### config.mk
export PLATFORM = ihp-sg13g2
export DESIGN_NAME = fc2_seq_ctrl
export DESIGN_NICKNAME = d
export VERILOG_FILES = /design/src/rtl/fc2_pkg.sv /design/src/rtl/fc2_nest_cnt.sv /design/src/rtl/fc2_seq_ctrl.sv
export SDC_FILE = /design/constraint.sdc
export NUM_CORES = 1
export LEC_CHECK = 0
export BUFFER_PORTS_ARGS = -buffer_cell sg13g2_buf_2
export CAP_MARGIN = 10
export CORE_MARGIN = 22
export CORE_UTILIZATION = 40
export DETAILED_ROUTE_END_ITERATION = 6
export PLACE_DENSITY = 0.77
export SLEW_MARGIN = 0
export SYNTH_ARGS = -nofsm -noshare
export SYNTH_HDL_FRONTEND = slang
export SYNTH_HIERARCHICAL = 1
export SYNTH_SLANG_ARGS = --single-unit
export TNS_END_PERCENT = 10
### constraint.sdc
create_clock -name clk -period 2.1 [get_ports clk]
set_input_delay 0.42 -clock clk [delete_from_list [all_inputs] [get_ports clk]]
set_output_delay 0.42 -clock clk [all_outputs]
set_load 0.05 [all_outputs]
### src/rtl/fc2_pkg.sv
// Shared types and defaults for the FC2 sequencer: FSM state encoding,
// default loop bounds and address widths, and a counter-width helper.
package fc2_pkg;

  typedef enum logic [1:0] {
    IDLE  = 2'd0,
    RUN   = 2'd1,
    DRAIN = 2'd2,
    DONE  = 2'd3
  } fc2_state_t;

  localparam int DEF_SPECIES = 42;
  localparam int DEF_FC1_NUM = 64;
  localparam int DEF_FC2_NUM = 2;
  localparam int DEF_AW_W    = 18;
  localparam int DEF_AW_D    = 15;
  localparam int DEF_AW_O    = 14;

  // Bits needed to hold 0..n-1; a bound of 1 still gets a 1-bit counter.
  function automatic int cnt_w(input int n);
    return (n > 1) ? $clog2(n) : 1;
  endfunction

endpackage

### src/rtl/fc2_nest_cnt.sv
// Three-level wrap/carry counter: k (inner) carries n, n carries s.
// Advances only when en is high; clr zeroes all levels.
module fc2_nest_cnt
  import fc2_pkg::*;
#(
  parameter int N_K = DEF_FC1_NUM,
  parameter int N_N = DEF_FC2_NUM,
  parameter int N_S = DEF_SPECIES
) (
  input  logic                  clk,
  input  logic                  rst_n,
  input  logic                  clr,
  input  logic                  en,
  output logic [cnt_w(N_K)-1:0] k,
  output logic [cnt_w(N_N)-1:0] n,
  output logic [cnt_w(N_S)-1:0] s,
  output logic                  k_first,
  output logic                  k_last,
  output logic                  n_last,
  output logic                  s_last
);

  localparam int KW = cnt_w(N_K);
  localparam int NW = cnt_w(N_N);
  localparam int SW = cnt_w(N_S);

  logic [KW-1:0] k_reg;
  logic [NW-1:0] n_reg;
  logic [SW-1:0] s_reg;

  // Level flags decoded straight from the registered counts
  always_comb begin
    k_first = (k_reg == '0);
    k_last  = (k_reg == KW'(N_K - 1));
    n_last  = (n_reg == NW'(N_N - 1));
    s_last  = (s_reg == SW'(N_S - 1));
  end

  // Ripple carry: inner level wraps into the next one only on its last value
  always_ff @(posedge clk) begin
    if (!rst_n || clr) begin
      k_reg <= '0;
      n_reg <= '0;
      s_reg <= '0;
    end else if (en) begin
      if (k_last) begin
        k_reg <= '0;
        if (n_last) begin
          n_reg <= '0;
          s_reg <= s_last ? '0 : s_reg + SW'(1);
        end else begin
          n_reg <= n_reg + NW'(1);
        end
      end else begin
        k_reg <= k_reg + KW'(1);
      end
    end
  end

  assign k = k_reg;
  assign n = n_reg;
  assign s = s_reg;

endmodule

### src/rtl/fc2_seq_ctrl.sv
// FC2 MAC sequencer: walks species -> neuron -> feature, issues BRAM reads,
// and pipelines accumulate / result-write strobes behind the 1-cycle BRAM.
module fc2_seq_ctrl
  import fc2_pkg::*;
#(
  parameter int SPECIES = DEF_SPECIES,
  parameter int FC1_NUM = DEF_FC1_NUM,
  parameter int FC2_NUM = DEF_FC2_NUM,
  parameter int AW_W    = DEF_AW_W,
  parameter int AW_D    = DEF_AW_D,
  parameter int AW_O    = DEF_AW_O
) (
  input  logic            clk,
  input  logic            rst_n,
  input  logic            start,
  input  logic            hold,
  output logic            busy,
  output logic            w_en,
  output logic [AW_W-1:0] w_addr,
  output logic [AW_D-1:0] d_addr,
  output logic            bias_rd,
  output logic [7:0]      bias_addr,
  output logic            acc_en,
  output logic            acc_first,
  output logic            acc_last,
  output logic            res_vld,
  output logic [AW_O-1:0] res_addr,
  output logic            done
);

  // Refuse to elaborate when an address port cannot hold its largest index
  if (longint'(FC2_NUM) * FC1_NUM > (longint'(1) << AW_W)) begin : g_bad_aw_w
    $error("fc2_seq_ctrl: AW_W too small for FC2_NUM*FC1_NUM");
  end
  if (longint'(SPECIES) * FC1_NUM > (longint'(1) << AW_D)) begin : g_bad_aw_d
    $error("fc2_seq_ctrl: AW_D too small for SPECIES*FC1_NUM");
  end
  if (longint'(SPECIES) * FC2_NUM > (longint'(1) << AW_O)) begin : g_bad_aw_o
    $error("fc2_seq_ctrl: AW_O too small for SPECIES*FC2_NUM");
  end
  if (FC2_NUM > 256) begin : g_bad_bias
    $error("fc2_seq_ctrl: FC2_NUM exceeds 8-bit bias address");
  end

  localparam int KW = cnt_w(FC1_NUM);
  localparam int NW = cnt_w(FC2_NUM);
  localparam int SW = cnt_w(SPECIES);

  fc2_state_t state_reg, state_next;

  logic [KW-1:0]   k_cnt;
  logic [NW-1:0]   n_cnt;
  logic [SW-1:0]   s_cnt;
  logic            k_first, k_last, n_last, s_last;
  logic            final_issue;
  logic [AW_O-1:0] issue_raddr;

  logic            acc_en_reg, acc_first_reg, acc_last_reg;
  logic            res_vld_reg;
  logic [AW_O-1:0] raddr1_reg, res_addr_reg;

  // Counters are held clear in IDLE so every pass starts at (0,0,0)
  fc2_nest_cnt #(
    .N_K (FC1_NUM),
    .N_N (FC2_NUM),
    .N_S (SPECIES)
  ) u_cnt (
    .clk     (clk),
    .rst_n   (rst_n),
    .clr     (state_reg == IDLE),
    .en      (w_en),
    .k       (k_cnt),
    .n       (n_cnt),
    .s       (s_cnt),
    .k_first (k_first),
    .k_last  (k_last),
    .n_last  (n_last),
    .s_last  (s_last)
  );

  assign final_issue = k_last & n_last & s_last;

  // State register
  always_ff @(posedge clk) begin
    if (!rst_n) state_reg <= IDLE;
    else        state_reg <= state_next;
  end

  // Next state: DRAIN leaves once the accumulate stage is empty, so the last
  // res_vld is on the output in the same cycle and done follows it
  always_comb begin
    state_next = state_reg;
    case (state_reg)
      IDLE:    if (start) state_next = RUN;
      RUN:     if (!hold && final_issue) state_next = DRAIN;
      DRAIN:   if (!acc_en_reg) state_next = DONE;
      DONE:    state_next = IDLE;
      default: state_next = IDLE;
    endcase
  end

  // FSM outputs: hold gates issue only, never the strobes already in flight
  always_comb begin
    busy = (state_reg == RUN) || (state_reg == DRAIN);
    done = (state_reg == DONE);
    w_en = (state_reg == RUN) && !hold;
  end

  // Addresses are pure functions of the registered loop counters
  always_comb begin
    w_addr      = AW_W'(n_cnt) * AW_W'(FC1_NUM) + AW_W'(k_cnt);
    d_addr      = AW_D'(s_cnt) * AW_D'(FC1_NUM) + AW_D'(k_cnt);
    bias_addr   = 8'(n_cnt);
    bias_rd     = w_en & k_first;
    issue_raddr = AW_O'(s_cnt) * AW_O'(FC2_NUM) + AW_O'(n_cnt);
  end

  // Two-stage strobe pipeline; the result address rides along with the issue
  always_ff @(posedge clk) begin
    if (!rst_n) begin
      acc_en_reg    <= 1'b0;
      acc_first_reg <= 1'b0;
      acc_last_reg  <= 1'b0;
      res_vld_reg   <= 1'b0;
      raddr1_reg    <= '0;
      res_addr_reg  <= '0;
    end else begin
      acc_en_reg    <= w_en;
      acc_first_reg <= w_en & k_first;
      acc_last_reg  <= w_en & k_last;
      res_vld_reg   <= acc_en_reg & acc_last_reg;
      if (w_en) raddr1_reg <= issue_raddr;
      if (acc_en_reg && acc_last_reg) res_addr_reg <= raddr1_reg;
    end
  end

  assign acc_en    = acc_en_reg;
  assign acc_first = acc_first_reg;
  assign acc_last  = acc_last_reg;
  assign res_vld   = res_vld_reg;
  assign res_addr  = res_addr_reg;

endmodule

### ihp-sg13g2_excerpts/config.mk
# Some lines of ihp-sg13g2/config.mk
# A value set with ?= is a default, which the design's own settings replace.
export DONT_USE_CELLS += \
sg13g2_lgcp_1 \
sg13g2_sighold \
sg13g2_slgcp_1 \
sg13g2_dfrbp_2
export IO_PLACER_V ?= Metal2
export IO_PLACER_H ?= Metal3
export MIN_ROUTING_LAYER    ?= Metal2
export MAX_ROUTING_LAYER    ?= Metal5
### ihp-sg13g2_excerpts/tech.lef
# Some lines of ihp-sg13g2/lef/sg13g2_tech.lef
LAYER Metal2
  TYPE ROUTING ;
  DIRECTION VERTICAL ;
  PITCH 0.48 ;
  WIDTH 0.20 ;
END Metal2
LAYER Metal3
  TYPE ROUTING ;
  DIRECTION HORIZONTAL ;
  PITCH 0.42 ;
  WIDTH 0.20 ;
END Metal3
LAYER Metal4
  TYPE ROUTING ;
  DIRECTION VERTICAL ;
  PITCH 0.48 ;
  WIDTH 0.20 ;
END Metal4
LAYER Metal5
  TYPE ROUTING ;
  DIRECTION HORIZONTAL ;
  PITCH 0.42 ;
  WIDTH 0.20 ;
END Metal5
# Some lines of ihp-sg13g2/lef/sg13g2_stdcell.lef
SITE CoreSite
  CLASS CORE ;
  SIZE 0.48 BY 3.78 ;
END CoreSite
### ihp-sg13g2_excerpts/setRC.tcl
# Some lines of ihp-sg13g2/setRC.tcl
# Resistance in kohm and capacitance in pF, per um of wire. Final timing uses extracted values instead.
set_layer_rc -layer Metal2 -resistance 2.53519E-03 -capacitance 1.69121E-04
set_layer_rc -layer Metal3 -resistance 1.54329E-03 -capacitance 1.82832E-04
set_layer_rc -layer Metal4 -resistance 6.31424E-04 -capacitance 1.66454E-04
set_layer_rc -layer Metal5 -resistance 6.84051E-04 -capacitance 8.57431E-05
set_wire_rc -signal -resistance 2.07259E-03 -capacitance 1.73072E-04
set_wire_rc -clock -resistance 2.48603E-03 -capacitance 1.44812E-04
### ihp-sg13g2_excerpts/cells.lib
/* Parts of the Liberty data used for synthesis and timing (excerpt, values as in the source). It
   holds, for a selection of cell families, the type with the most instances after synthesis (run
   1). It also covers part of the worst setup path after layout (run 1). Delay tables are given for
   some arcs of that path, cut to the rows and columns near its slews and loads. The other tables
   are samples, cut to their first index points. Other cells, attributes and tables are omitted. */
/* ihp-sg13g2/lib/sg13g2_stdcell_typ_1p20V_25C.lib */
library (sg13g2_stdcell_typ_1p20V_25C) {
  delay_model : table_lookup;
  capacitive_load_unit (1,pf);
  leakage_power_unit : "1pW";
  time_unit : "1ns";
  voltage_unit : "1V";
  nom_temperature : 25;
  nom_voltage : 1.2;
  operating_conditions (sg13g2_stdcell_typ_1p20V_25C) {
    process : 1;
    temperature : 25;
    voltage : 1.2;
  }
  lu_table_template (TIMING_DELAY_7x7ds1) {
    variable_1 : input_net_transition;
    variable_2 : total_output_net_capacitance;
  }
  power_lut_template (passive_POWER_7x1ds1) {
    variable_1 : input_transition_time;
  }
  cell (sg13g2_and2_1) {
    area : 9.072;
    cell_leakage_power : 137.61;
    pin (X) {
      direction : "output";
      function : "(A*B)";
      timing () {
        related_pin : "B";
        timing_sense : positive_unate;
        timing_type : combinational;
        cell_rise (TIMING_DELAY_7x7ds1) {
          index_1 ("0.0186, 0.0966, 0.174");
          index_2 ("0.001, 0.0234");
          values ( \
            "0.0708644, 0.139707", \
            "0.101782, 0.171414", \
            "0.12286, 0.19369" \
          );
        }
      }
    }
    pin (A) {
      direction : "input";
      capacitance : 0.00254256;
      rise_capacitance : 0.00254437;
      fall_capacitance : 0.00254074;
    }
    pin (B) {
      direction : "input";
      capacitance : 0.00253612;
      rise_capacitance : 0.0025895;
      fall_capacitance : 0.00248274;
    }
  }
  cell (sg13g2_buf_1) {
    area : 7.2576;
    cell_leakage_power : 110.317;
    pin (X) {
      direction : "output";
      function : "A";
      timing () {
        related_pin : "A";
        timing_sense : positive_unate;
        timing_type : combinational;
        cell_rise (TIMING_DELAY_7x7ds1) {
          index_1 ("0.174, 0.3294");
          index_2 ("0.001, 0.0234");
          values ( \
            "0.103788, 0.170779", \
            "0.132908, 0.202704" \
          );
        }
      }
    }
    pin (A) {
      direction : "input";
      capacitance : 0.00226339;
      rise_capacitance : 0.00229273;
      fall_capacitance : 0.00223405;
    }
  }
  cell (sg13g2_dfrbpq_1) {
    area : 48.9888;
    cell_leakage_power : 510.516;
    pin (Q) {
      direction : "output";
      function : "IQ";
      timing () {
        related_pin : "CLK";
        timing_sense : non_unate;
        timing_type : rising_edge;
        cell_rise (TIMING_DELAY_7x7ds1) {
          index_1 ("0.0186, 0.0966");
          index_2 ("0.0234, 0.039");
          values ( \
            "0.221556, 0.264872", \
            "0.259702, 0.303134" \
          );
        }
      }
    }
    pin (CLK) {
      direction : "input";
      capacitance : 0.00276968;
      rise_capacitance : 0.00296935;
      fall_capacitance : 0.00253673;
      internal_power () {
        rise_power (passive_POWER_7x1ds1) {
          index_1 ("0.0186, 0.0966");
          values ( \
            "0.0110468, 0.0106605" \
          );
        }
      }
    }
    pin (D) {
      direction : "input";
      capacitance : 0.00141962;
      rise_capacitance : 0.00140953;
      fall_capacitance : 0.00142972;
    }
    pin (RESET_B) {
      direction : "input";
      capacitance : 0.00508666;
      rise_capacitance : 0.00509659;
      fall_capacitance : 0.00507838;
    }
    ff (IQ,IQN) {
      clear : "RESET_B'";
      clocked_on : "CLK";
      next_state : "D";
    }
  }
  cell (sg13g2_inv_4) {
    area : 10.8864;
    pin (Y) {
      direction : "output";
      function : "!(A)";
      timing () {
        related_pin : "A";
        timing_sense : negative_unate;
        timing_type : combinational;
        cell_fall (TIMING_DELAY_7x7ds1) {
          index_1 ("0.0186, 0.0966, 0.174");
          index_2 ("0.001, 0.0936");
          values ( \
            "0.0162646, 0.0721143", \
            "0.0319803, 0.117677", \
            "0.0399339, 0.151627" \
          );
        }
      }
    }
    pin (A) {
      direction : "input";
      capacitance : 0.0112211;
      rise_capacitance : 0.0114223;
      fall_capacitance : 0.0110198;
    }
  }
  cell (sg13g2_mux2_1) {
    area : 18.144;
    cell_leakage_power : 246.339;
    pin (X) {
      direction : "output";
      function : "(!S*A0)+(S*A1)";
    }
    pin (A0) {
      direction : "input";
      capacitance : 0.00278055;
      rise_capacitance : 0.00282301;
      fall_capacitance : 0.00273808;
    }
    pin (A1) {
      direction : "input";
      capacitance : 0.00288461;
      rise_capacitance : 0.0029269;
      fall_capacitance : 0.00284232;
    }
    pin (S) {
      direction : "input";
      capacitance : 0.00505031;
      rise_capacitance : 0.00509659;
      fall_capacitance : 0.00500403;
    }
  }
  cell (sg13g2_nor2_1) {
    area : 7.2576;
    cell_leakage_power : 82.9235;
    pin (Y) {
      direction : "output";
      function : "!(A+B)";
    }
    pin (A) {
      direction : "input";
      capacitance : 0.00304068;
      rise_capacitance : 0.00301218;
      fall_capacitance : 0.00306918;
    }
    pin (B) {
      direction : "input";
      capacitance : 0.00291906;
      rise_capacitance : 0.00299277;
      fall_capacitance : 0.00284534;
    }
  }
  cell (sg13g2_nor3_2) {
    area : 16.3296;
    pin (Y) {
      direction : "output";
      function : "!(A+B+C)";
      timing () {
        related_pin : "A";
        timing_sense : negative_unate;
        timing_type : combinational;
        cell_rise (TIMING_DELAY_7x7ds1) {
          index_1 ("0.0186, 0.0966, 0.174");
          index_2 ("0.001, 0.0468");
          values ( \
            "0.0698204, 0.274513", \
            "0.0948904, 0.301871", \
            "0.109775, 0.323608" \
          );
        }
      }
    }
    pin (A) {
      direction : "input";
      capacitance : 0.00575969;
      rise_capacitance : 0.00569391;
      fall_capacitance : 0.00582547;
    }
    pin (B) {
      direction : "input";
      capacitance : 0.0057518;
      rise_capacitance : 0.00575015;
      fall_capacitance : 0.00575344;
    }
    pin (C) {
      direction : "input";
      capacitance : 0.00557185;
      rise_capacitance : 0.00574315;
      fall_capacitance : 0.00540054;
    }
  }
}
=== Word level (Yosys, flattened, before mapping) ===
Index checks and enable logic that the tools add are counted.

* Register bits after elaboration: 47
* Output and inout bits: 63
* Word-level logic and storage cells: 48

* Add/subtract/negate cells: 6
* Eq/ne operators: 8
* Multiplexer cells: 7
* Bitwise gates (word level): 5
* Reductions and logical operators: 12

{| class="wikitable"
|+ Operators by type and width
! cell !! count
|-
| adder 12 x 6 -> 13 bit || 1
|-
| adder 6 x 1 -> 6 bit (second input constant) || 2
|-
| equality test 6 bit (second input constant) || 2
|-
| two-way mux 6 bit || 2
|-
| adder 7 x 1 -> 8 bit || 1
|-
| adder 7 x 6 -> 8 bit || 1
|-
| case mux 2 bit (4 select lines) || 1
|-
| zero test 6 bit || 1
|-
| two-way mux 2 bit || 3
|-
| != test 2 bit (second input constant) || 3
|-
| AND reduction 3 bit || 2
|-
| AND 1 bit || 5
|-
| equality test 2 bit (second input constant) || 2
|-
| logical AND 1 bit || 3
|-
| equality test 2 x 1 -> 1 bit (second input constant) || 1
|-
| zero test 1 bit || 2
|-
| zero test 2 bit || 1
|-
| logical OR 1 bit || 2
|-
| AND reduction 2 bit || 1
|-
| adder 1 bit (second input constant) || 1
|-
| two-way mux 1 bit || 1
|}

=== Longest topological paths before layout ===
Gate-level depths: netlist (run 1).

* Depth in word-level cells: 6
* Depth in mapped cells: 7
* Gate-level depth less buffers: 6

=== Cells and area by module ===
The synthesis (run 1) kept the hierarchy.

{| class="wikitable"
|+ Modules (own cells, without submodules)
! module !! times used !! cells each !! area each (um^2)
|-
| fc2_seq_ctrl || 1 || 119 || 1997.7
|-
| fc2_nest_cnt || 1 || 79 || 1315.4
|}

=== Worst setup path after synthesis (run 1) ===
Ideal clock, no wire load.

* Kind: reg-to-output
* Start: register u_cnt.k_reg[0] (netlist: u_cnt/k[0])
* End: output bias_rd
* Data arrival time: 1010 ps
* Required time: 1680 ps
* Path slack: 670 ps
* Cell stages (with the launch flop): 5
* Cell sequence: dfrbpq_1 buf_8 or4_2 nor3_1 and2_1

* Longest elaborated chain between the ends: 2

{| class="wikitable"
|+ RTL lines
! item !! line !! source
|-
| from (decl) || fc2_nest_cnt.sv:27 || <nowiki>logic [KW-1:0] k_reg;</nowiki>
|-
| from (signal assigned) || fc2_nest_cnt.sv:55 || <nowiki>k_reg <= k_reg + KW'(1);</nowiki>
|-
| zero test 6 bit || fc2_nest_cnt.sv:33 || <nowiki>k_first = (k_reg == '0);</nowiki>
|-
| named net k_first || fc2_seq_ctrl.sv:54 || <nowiki>logic k_first, k_last, n_last, s_last;</nowiki>
|-
| AND 1 bit || fc2_seq_ctrl.sv:114 || <nowiki>bias_rd = w_en & k_first;</nowiki>
|-
| to (decl) || fc2_seq_ctrl.sv:21 || <nowiki>output logic bias_rd,</nowiki>
|}

The timed path passes the listed nets, and every way through them passes these cells.

=== Final worst setup path (run 1) ===
* Start: register state_reg[0]
* End: output bias_rd

* Longest elaborated chain between the ends: 3

{| class="wikitable"
|+ RTL lines
! item !! line !! source
|-
| from (decl) || fc2_seq_ctrl.sv:49 || <nowiki>fc2_state_t state_reg, state_next;</nowiki>
|-
| from (signal assigned) || fc2_seq_ctrl.sv:86 || <nowiki>else state_reg <= state_next;</nowiki>
|-
| equality test 2 x 1 -> 1 bit || fc2_seq_ctrl.sv:106 || <nowiki>w_en = (state_reg == RUN) && !hold;</nowiki>
|-
| logical AND 1 bit || fc2_seq_ctrl.sv:106 ||
|-
| AND 1 bit || fc2_seq_ctrl.sv:114 ||
|}

No other way between the ends.

=== The excerpt's cells in the synthesized netlist (run 1) ===
{| class="wikitable"
|+ Cells by type
! cell !! count !! area (um^2)
|-
| buf_1 || 38 || 275.8
|-
| dfrbpq_1 || 33 || 1616.6
|-
| and2_1 || 27 || 244.9
|-
| nor2_1 || 13 || 94.3
|-
| mux2_1 || 12 || 217.7
|-
| nor3_2 || 1 || 16.3
|-
| inv_4 || 1 || 10.9
|-
| types not in the excerpt (26) || 73 || 836.4
|-
| total || 198 || 3313.1
|}

=== Slew, load and delay along the final worst setup path (run 1) ===
Loads are pin plus wire capacitance. Wire resistance can move a delay away from a plain table lookup.

* Kind: reg-to-output
* Clock arrival at the launching flip-flop: 0.2208 ns

{| class="wikitable"
|+ Arcs
! cell !! arc !! transitions !! input wire delay (ns) !! input transition (ns) !! fanout !! load (pF) !! cell delay (ns)
|-
| dfrbpq_1 || CLK -> Q || rise -> rise || 0.0000 || 0.0386 || 6 || 0.0353 || 0.2643
|-
| inv_4 || A -> Y || rise -> fall || 0.0002 || 0.1483 || 2 || 0.0093 || 0.0465
|-
| nor3_2 || A -> Y || fall -> rise || 0.0000 || 0.0327 || 8 || 0.0357 || 0.2292
|-
| buf_1 || A -> X || rise -> rise || 0.0011 || 0.2526 || 5 || 0.0188 || 0.1730
|-
| and2_1 || B -> X || rise -> rise || 0.0001 || 0.0875 || 1 || 0.0038 || 0.1070
|-
| buf_2 || A -> X || rise -> rise || 0.0000 || 0.0330 || 1 || 0.0541 || 0.1429
|}

* Data arrival time: 1.1861 ns
* Required time: 1.6800 ns
* Path slack: 0.4939 ns

==> qor.txt, run 1 <==
switching power total: 249.4 uW
drt wl/cell: 21.42 um
tap cells: 0
H-tree levels: 3
placed insts: 261
Final Hold Viols: 0
drt pass-1 iters: 4
critical path peak fanout: 8
register area share after synthesis: 0.4880
drt total wl: 5934 um
CTS buffer count: 9
CTS tree: done
Routed Antenna Nets: 0
RSZ-0062 raised after global routing: no
Pwr Density: 325.5 mW/mm^2
r2r worst-path depth: 7
hold_sp: acc_last
Sw Ratio: 0.1935
register bit total from synthesis: 33
Design Power: 1.289 mW
Starting DRT DRC Count: 58
clk slew on worst S/H paths: 0.04 ns
pin count of the biggest net entering global routing: 9
CTS Root Cell: buf_4
final setup skew: 0.003896 ns
Reg2Reg Setup Slack: 0.69 ns
Initial Utilization: 0.4201
clock latency on the worst-skew pair: 0.22 ns
outcome: finished clean
HPWL Detailed: 4759 um
CP Class: register to primary output
post-synthesis cell area: 0.003313 mm^2
Critical Path End Type: primary output
Pint: 1.039 mW
Reg area: 0.001617 mm^2
vias in the first global route: 1379
Leak: 262.0 nW
Comb pwr share: 0.084
max-fanout violation count: 0
post_cts resized: 0
Fillers: 456
Max clock buf depth: 2
post-synth top area share: 0.4880
Clock Sink Count: 33
hold crit path type: register to register
Remaining DRCs: 0
reg-to-reg endpoint: u_cnt/s[5]
vias after detailed routing: 1323
headroom to the max-slew limit: 0.8993
Clock power frac: 0.251
Post-CTS Setup Inserts: 0
Core ar.: 0.007887 mm^2
Port-buffer cells: 38
I/O Pins: 67
first-pass GRT wire length: 8791 um
Global Route Usage Sum: 0.04643
Tmin final: 1.606 ns
cell family with most CP delay: buffers and inverters
Die Span Y: 135.0 um
initial antenna violation count: 0
Slew Limit Fails: 0
Hold Path Cell Cnt: 1
top post-synthesis cells by area: dfrbpq_1 (49%), buf_1 (8.3%), and2_1 (7.4%)
Setup crit start kind: register
area leader, netlist: dfrbpq_1
Cell Chain, Critical Path: inv_4 -> nor3_2 -> buf_1 -> and2_1 -> buf_2
critical path's slowest cell: dfrbpq_1
worst slew pin tran: 0.2526 ns
Synth Area per Inst: 16.73 um^2
maximum VDD drop: 2975 uV
Post-CTS Hold Fix Bufs: 0
fmax: 622.6 MHz
Final nets: 276
Worst Path Required: 1.68 ns
Row Count: 23
Vias/cell: 4.776
synthesized instance count: 198
placer congestion estimate: 0.5567
post-route clock period utilization: 0.7648
Hold Path End: res_vld
Die W: 135.0 um
maxcap violations: 0
final count of negative-setup-slack endpoints: 0
Multi-input gate area: 0.001270 mm^2
buffers and inverters on the worst path: 3
share of cells above drive strength 1: 0.1949
grt ovf: 0
Netlist cell types: 33
Reg power frac: 0.665
worst reg2reg startpoint: state_reg[0]
largest stage delay on the critical path: 0.26 ns
crit path DAT: 1.19 ns
setup TNS: 0 ns
area grow syn2layout: 19.50%
Hold Slack: 0.3021 ns
number of antenna diodes: 0
yosys warns: 4
non-filler cells, final: 277
Die ar.: 0.01823 mm^2
## synthesized netlist by cell type (all sizes together)
cell type	count
buf	43
dfrbpq	33
and2	27
mux2	14
nor2	13
nand4	9
inv	7
xor2	7
and3	6
nor2b	5
nand2	4
nor3	4
o21ai	4
xnor2	4
a21oi	3
nand3	3
and4	2
or4	2
tiehi	2
a21o	1
a22oi	1
nand2b	1
nand3b	1
nor4	1
tielo	1
## worst max-delay path by stage
stage,startpoint,cells after the start,to
floorplan,u_cnt/k[0],4,bias_rd
global placement,hold,7,u_cnt/s[5]
detailed placement,hold,7,u_cnt/s[5]
CTS,state_reg[0],5,bias_rd
global route,state_reg[0],5,bias_rd
finish,state_reg[0],5,bias_rd
## metal layers
layer   track usage  up-vias  wire length (um)
Metal3      0.07290       11              2671
Metal5            0        -                 0
Metal1            -      735                 -
Metal2       0.1185      577              3235
Metal4            0        0                27
## power by group through the flow
| stage | Combinational [mW] | Clock [mW] | Sequential [mW] |
|---|---|---|---|
| 2_1_floorplan | 0.102 | 0 | 0.870 |
| 3_3_place_gp | 0.104 | 0 | 0.867 |
| 3_5_place_dp | 0.105 | 0 | 0.868 |
| 4_1_cts | 0.105 | 0.333 | 0.857 |
| 5_1_grt | 0.116 | 0.357 | 0.857 |
| 6_report | 0.108 | 0.323 | 0.858 |
## cell families after synthesis
| logic type | Yosys count | synth area share |
|---|---|---|
| other cells | 3 | 0.006572 |
| simple gates | 78 | 0.2311 |
| xor+xnor | 11 | 0.04819 |
| compound gates | 9 | 0.02628 |
| flops | 33 | 0.4880 |
| mux | 14 | 0.07777 |
| buf+inv | 50 | 0.1221 |
## layout make-up
class                      count  area share
clock buffer                   9     0.03300
clock inverter                 7    0.009624
inverter                       7     0.01100
multi-input combinational    112      0.3208
sequential                    33      0.4083
tie                           61      0.1118
timing repair buffer          48      0.1054
## cell usage in the layout (no fill, tap or decap), types with 2 or more instances in the layout
cell      synthesis  final
inv_1             6     13
a21oi_1           3      3
nand2_1           3      3
and4_1            2      2
nor3_1            3      3
and3_1            6      6
tielo             1     28
o21ai_1           4      4
tiehi             2     33
mux2_1           12     12
and2_1           27     27
nor2_1           13     13
nand3_1           3      3
xnor2_1           4      4
mux2_2            2      2
buf_1            38     10
dfrbpq_1         33     33
buf_2             1     38
nor2b_1           5      5
nand4_1           9      9
xor2_1            7      7
buf_4             2      9
## metrics by stage
stage          instance area [um^2]  utilization  setup WS, ns
4_1_cts                        3959       0.5020        0.4722
3_3_place_gp                   3790       0.4806        0.5686
3_5_place_dp                   3790       0.4806        0.5387
5_1_grt                        3959       0.5020        0.4001
2_1_floorplan                  3734            -        0.6699
6_report                       3959       0.5020        0.4939
## worst register-to-register path: cells and delay by family, from the launching register on
family	cells	stage delay (ns)
flip-flops	1	0.26
AO/OA/AOI/OAI	1	0.08
buffers and inverters	2	0.22
AND/OR/NAND/NOR	4	0.74
Note: power is estimated with default switching activity, not from simulation.
==> inputs of run 2 (changes only) <==
--- a/config.mk
+++ b/config.mk
@@ -5,6 +5,7 @@
 export SDC_FILE = /design/constraint.sdc
 export NUM_CORES = 1
 export LEC_CHECK = 0
+export ABC_AREA = 1
 export BUFFER_PORTS_ARGS = -buffer_cell sg13g2_buf_2
 export CAP_MARGIN = 10
 export CORE_MARGIN = 22
==> constraint.sdc (replaced) <==
create_clock -name clk -period 1.6 [get_ports clk]
set_input_delay 0.32 -clock clk [delete_from_list [all_inputs] [get_ports clk]]
set_output_delay 0.32 -clock clk [all_outputs]
set_load 0.05 [all_outputs]
==> run 2 against run 1 <==
  * Worst hold slack got worse by 0.016 ns
  * First-iteration DRC count decreased by 3.4%
  * Wire length increased by 3.3%
  * Critical endpoint unchanged
  * Largest cell class unchanged
==> qor.txt, run 2 <==
outcome: finished clean
Leak: 255.7 nW
drt wl/cell: 19.22 um
Sw Ratio: 0.1949
CTS Root Cell: buf_4
Synth Area per Inst: 13.81 um^2
top_reg_cell synth: dfrbpq_1
Initial Utilization: 0.4184
grt ovf: 0
Reg2Reg Setup Slack: 0.31 ns
Vias/cell: 4.480
switching power total: 332.3 uW
register bit total from synthesis: 33
Clock Sink Count: 33
share of cells above drive strength 1: 0.2100
Core ar.: 0.007887 mm^2
placer congestion estimate: 0.5233
most frequent cells in the layout: buf_2 (38), dfrbpq_1 (33), tiehi (33), nand2_1 (32)
vias after detailed routing: 1429
initial antenna violation count: 0
worst reg2reg startpoint: state_reg[0]
number of antenna diodes: 0
Worst Path Required: 1.28 ns
HPWL Detailed: 4857 um
pin count of the biggest net entering global routing: 9
Fillers: 481
Hold Slack: 0.2866 ns
first-pass GRT wire length: 9338 um
Reg power frac: 0.667
setup TNS: 0 ns
Starting DRT DRC Count: 56
Port-buffer cells: 38
Post-CTS Hold Fix Bufs: 0
CP Class: register to primary output
Routed Antenna Nets: 0
DRT Metal2 WL: 3481 um
drt pass-1 iters: 4
Post-CTS Setup Inserts: 0
clock latency on the worst-skew pair: 0.22 ns
Slew Limit Fails: 0
Reg area: 0.001617 mm^2
maximum VDD drop: 4365 uV
synthesized instance count: 239
post-synthesis cell area: 0.003300 mm^2
Setup crit start kind: register
Remaining DRCs: 0
post_cts resized: 0
DR WL Metal4: 104 um
area leader, netlist: dfrbpq_1
Die ar.: 0.01818 mm^2
Critical Path End Type: primary output
CTS buffer count: 9
fmax: 729.0 MHz
area grow syn2layout: 20.23%
Netlist cell types: 26
crit path DAT: 1.05 ns
I/O Pins: 67
headroom to the max-slew limit: 0.8913
yosys warns: 4
Die W: 134.8 um
Critical Path End: bias_rd
drt total wl: 6130 um
final count of negative-setup-slack endpoints: 0
Max clock buf depth: 2
H-tree levels: 3
r2r worst-path depth: 7
CTS tree: done
RSZ-0062 raised after global routing: no
Global Route Usage Sum: 0.04860
Multi-input gate area: 0.001188 mm^2
hold crit path type: register to register
Comb pwr share: 0.085
register area share after synthesis: 0.4898
Pwr Density: 429.8 mW/mm^2
Tmin final: 1.372 ns
Setup crit start: state_reg[0]
final setup skew: 0.003613 ns
clk slew on worst S/H paths: 0.04 ns
Final Hold Viols: 0
Clock power frac: 0.249
Row Count: 23
reg-to-reg endpoint: u_cnt/s[2]
maxcap violations: 0
vias in the first global route: 1472
tap cells: 0
most numerous cell in the Yosys netlist: buf_1
Pint: 1.373 mW
top post-synthesis cells by area: dfrbpq_1 (49%), buf_1 (8.1%), nand2_1 (7.0%)
most common cell after layout, fill and taps aside: buf_2
max-fanout violation count: 0
critical path peak fanout: 8
post-route clock period utilization: 0.8573
Routed Metal3 length: 2544 um
worst slew pin tran: 0.2725 ns
top cells by count, synth: buf_1 (37), dfrbpq_1 (33), nand2_1 (32), nor2_1 (31), inv_1 (24)
Die Span Y: 134.8 um
post-synth top area share: 0.4898
Final nets: 318
==> run 2: layout make-up <==
type,instances,area share
multi-input combinational,137,0.2995
clock buffer,9,0.03292
inverter,26,0.03749
timing repair buffer,46,0.1015
sequential,33,0.4074
clock inverter,7,0.009602
tie,61,0.1116
==> run 2: cell families after synthesis <==
kind of cell / count (synthesis) / synth area share
AO/OA/AOI/OAI: 21 / 0.05937
buffers and inverters: 66 / 0.1435
flip-flops: 33 / 0.4898
other: 3 / 0.006597
AND/OR/NAND/NOR: 116 / 0.3007
==> run 2: per-layer routing <==
| layer | up-vias | part of all wire | track usage |
|---|---|---|---|
| Metal1 | 826 | - | - |
| Metal2 | 587 | 0.57 | 0.1267 |
| Metal3 | 16 | 0.42 | 0.07433 |
| Metal4 | 0 | 0.017 | 0 |
| Metal5 | - | 0 | 0 |
==> run 2: worst min path at each step <==
stage | from | end | slack [ns] | cells past startpoint
after floorplan | raddr1_reg[0] | res_addr[0] | 0.30 | 2
after global placement | res_addr[6] | res_addr[6] | 0.27 | 2
after detailed placement | res_addr[6] | res_addr[6] | 0.28 | 2
after CTS | res_addr[6] | res_addr[6] | 0.29 | 2
after global routing | res_addr[2] | res_addr[2] | 0.30 | 2
final | res_addr[2] | res_addr[2] | 0.29 | 2
==> run 2: critical path, cell delays in order (launching register included) <==
cell,delay (ns)
dfrbpq_1,0.24
inv_4,0.05
nor3_2,0.23
inv_2,0.09
nor2_1,0.07
buf_2,0.15
==> run 2: power groups by stage <==
| stage | logic (mW) | registers [mW] | clock network, mW |
|---|---|---|---|
| after floorplan | 0.135 | 1.15 | 0 |
| after global placement | 0.138 | 1.15 | 0 |
| final | 0.144 | 1.14 | 0.424 |
| after CTS | 0.140 | 1.14 | 0.443 |
| after detailed placement | 0.139 | 1.15 | 0 |
| after global routing | 0.158 | 1.14 | 0.470 |
==> run 2: per-stage QoR <==
stage | setup WS [ns] | area, um^2 | cells | total power, mW | util
after global routing | 0.06720 | 3968 | 319 | 1.765 | 0.5031
after floorplan | 0.2951 | 3721 | 297 | 1.288 | -
after detailed placement | 0.2215 | 3799 | 303 | 1.289 | 0.4817
final | 0.2283 | 3968 | 319 | 1.705 | 0.5031
after CTS | 0.2034 | 3968 | 319 | 1.719 | 0.5031
after global placement | 0.2885 | 3799 | 303 | 1.288 | 0.4817
==> inputs of run 3 (changes only) <==
--- a/config.mk
+++ b/config.mk
@@ -11,7 +11,8 @@
 export CORE_MARGIN = 22
 export CORE_UTILIZATION = 40
 export DETAILED_ROUTE_END_ITERATION = 6
-export PLACE_DENSITY = 0.77
+export GPL_ROUTABILITY_DRIVEN = 0
+export PLACE_DENSITY = 0.75
 export SLEW_MARGIN = 0
 export SYNTH_ARGS = -nofsm -noshare
 export SYNTH_HDL_FRONTEND = slang
==> run 3 against run 2 <==
  * Sequential power about the same
  * Clock power about the same
  * Cell area unchanged
  * Non-clock buffer count unchanged
  * Critical path type unchanged
  * Critical endpoint unchanged
  * Largest cell class unchanged
==> qor.txt, run 3 (synthesized netlist as in run 2, its figures left out) <==
outcome: finished clean
Worst Path Required: 1.28 ns
final setup skew: 0.005094 ns
Tmin final: 1.393 ns
post-route clock period utilization: 0.8707
CP Class: register to primary output
hold crit path type: register to register
Die W: 134.8 um
Initial Utilization: 0.4184
CTS tree: done
critical path's slowest cell: dfrbpq_1
H-tree levels: 3
Final nets: 318
Post-CTS Setup Inserts: 0
Final Hold Viols: 0
fmax: 717.8 MHz
final count of negative-setup-slack endpoints: 0
Design Power: 1.705 mW
placed inst area: 0.003799 mm^2
Pwr Density: 429.6 mW/mm^2
drt wl/cell: 18.83 um
largest stage delay on the critical path: 0.24 ns
Routed Antenna Nets: 0
Finished Cell Area: 0.003968 mm^2
Post-CTS Hold Fix Bufs: 0
vias in the first global route: 1478
Reg area: 0.001617 mm^2
crit path DAT: 1.07 ns
Fillers: 489
setup TNS: 0 ns
share of cells above drive strength 1: 0.2100
Row Count: 23
first-pass GRT wire length: 9338 um
headroom to the max-slew limit: 0.8949
I/O Pins: 67
vias after detailed routing: 1441
Setup crit start kind: register
most frequent cells in the layout: buf_2 (38), dfrbpq_1 (33), tiehi (33), nand2_1 (32)
Global Route Usage Sum: 0.04848
initial antenna violation count: 0
max-fanout violation count: 0
area grow syn2layout: 20.23%
clk slew on worst S/H paths: 0.04 ns
Die ar.: 0.01818 mm^2
Multi-input gate area: 0.001188 mm^2
RSZ-0062 raised after global routing: no
cell family with most CP delay: simple AND/OR/NAND/NOR gates
Core ar.: 0.007887 mm^2
most common cell after layout, fill and taps aside: buf_2
pin count of the biggest net entering global routing: 9
Die Span Y: 134.8 um
Leak: 254.1 nW
Slew Limit Fails: 0
Vias/cell: 4.517
maximum VDD drop: 4601 uV
Max clock buf depth: 2
Cell Chain, Critical Path: nor4_1 -> and3_1 -> inv_1 -> nor2_1 -> buf_2
Clock Sink Count: 33
CTS Root Cell: buf_4
Hold Slack: 0.2849 ns
grt ovf: 0
Port-buffer cells: 38
tap cells: 0
maxcap violations: 0
post_cts resized: 0
drt pass-1 iters: 4
worst slew pin tran: 0.2635 ns
critical path peak fanout: 7
drt total wl: 6008 um
number of antenna diodes: 0
HPWL Detailed: 4866 um
buffers and inverters on the worst path: 2
Critical Path End Type: primary output
Core Util, Final: 0.5031
clock latency on the worst-skew pair: 0.22 ns
Remaining DRCs: 0
Starting DRT DRC Count: 86
CTS buffer count: 9
-- run 3: cell counts in the layout (fill, tap and decap cells not counted) --
Identical to the previous run, type by type.
-- run 3: where the power goes --
| part | total [mW] | internal (mW) | switching (mW) |
|---|---|---|---|
| clock | 0.425 | 0.219 | 0.206 |
| combinational | 0.143 | 0.0233 | 0.120 |
| sequential | 1.14 | 1.13 | 0.00582 |
| total | 1.70 | 1.37 | 0.332 |
-- run 3: path summary, 6_finish.rpt --
check,to,startpoint,cells after the start,slack [ns]
setup / recovery,bias_rd,u_cnt/k[3],5,0.21
hold / removal,res_addr[2],res_addr[2],2,0.28
setup reg to reg,u_cnt/s[2],state_reg[0],7,0.34
hold reg to reg,res_addr[2],res_addr[2],2,0.28
-- run 3: stage by stage --
| step | setup slack (ns) | std cells |
|---|---|---|
| floorplan | 0.2951 | 297 |
| detailed placement | 0.2259 | 303 |
| finish | 0.2068 | 319 |
| CTS | 0.2067 | 319 |
| global placement | 0.2975 | 303 |
| global route | 0.1227 | 319 |
-- run 3: layout make-up --
class,count,share of cell area
multi-input cells,137,0.2995
repair buffers,46,0.1015
clock buffers,9,0.03292
tie cells,61,0.1116
inverters,26,0.03749
clock inverters,7,0.009602
flip-flops and latches,33,0.4074
-- run 3: layer usage --
metal   global-route usage  up-vias  wire length [um]
Metal4                   0        4               127
Metal1                   -      828                 -
Metal3             0.07611       30              2609
Metal2              0.1238      579              3267
Metal5                   0        -                 4
-- run 3: worst register-to-register path, stage delays in order (launching register included) --
cell      delay (ns)
dfrbpq_1        0.25
inv_4           0.05
nor3_2          0.22
nand3_1         0.21
nor2_2          0.09
buf_1           0.17
a21oi_1         0.09
nor2_1          0.07
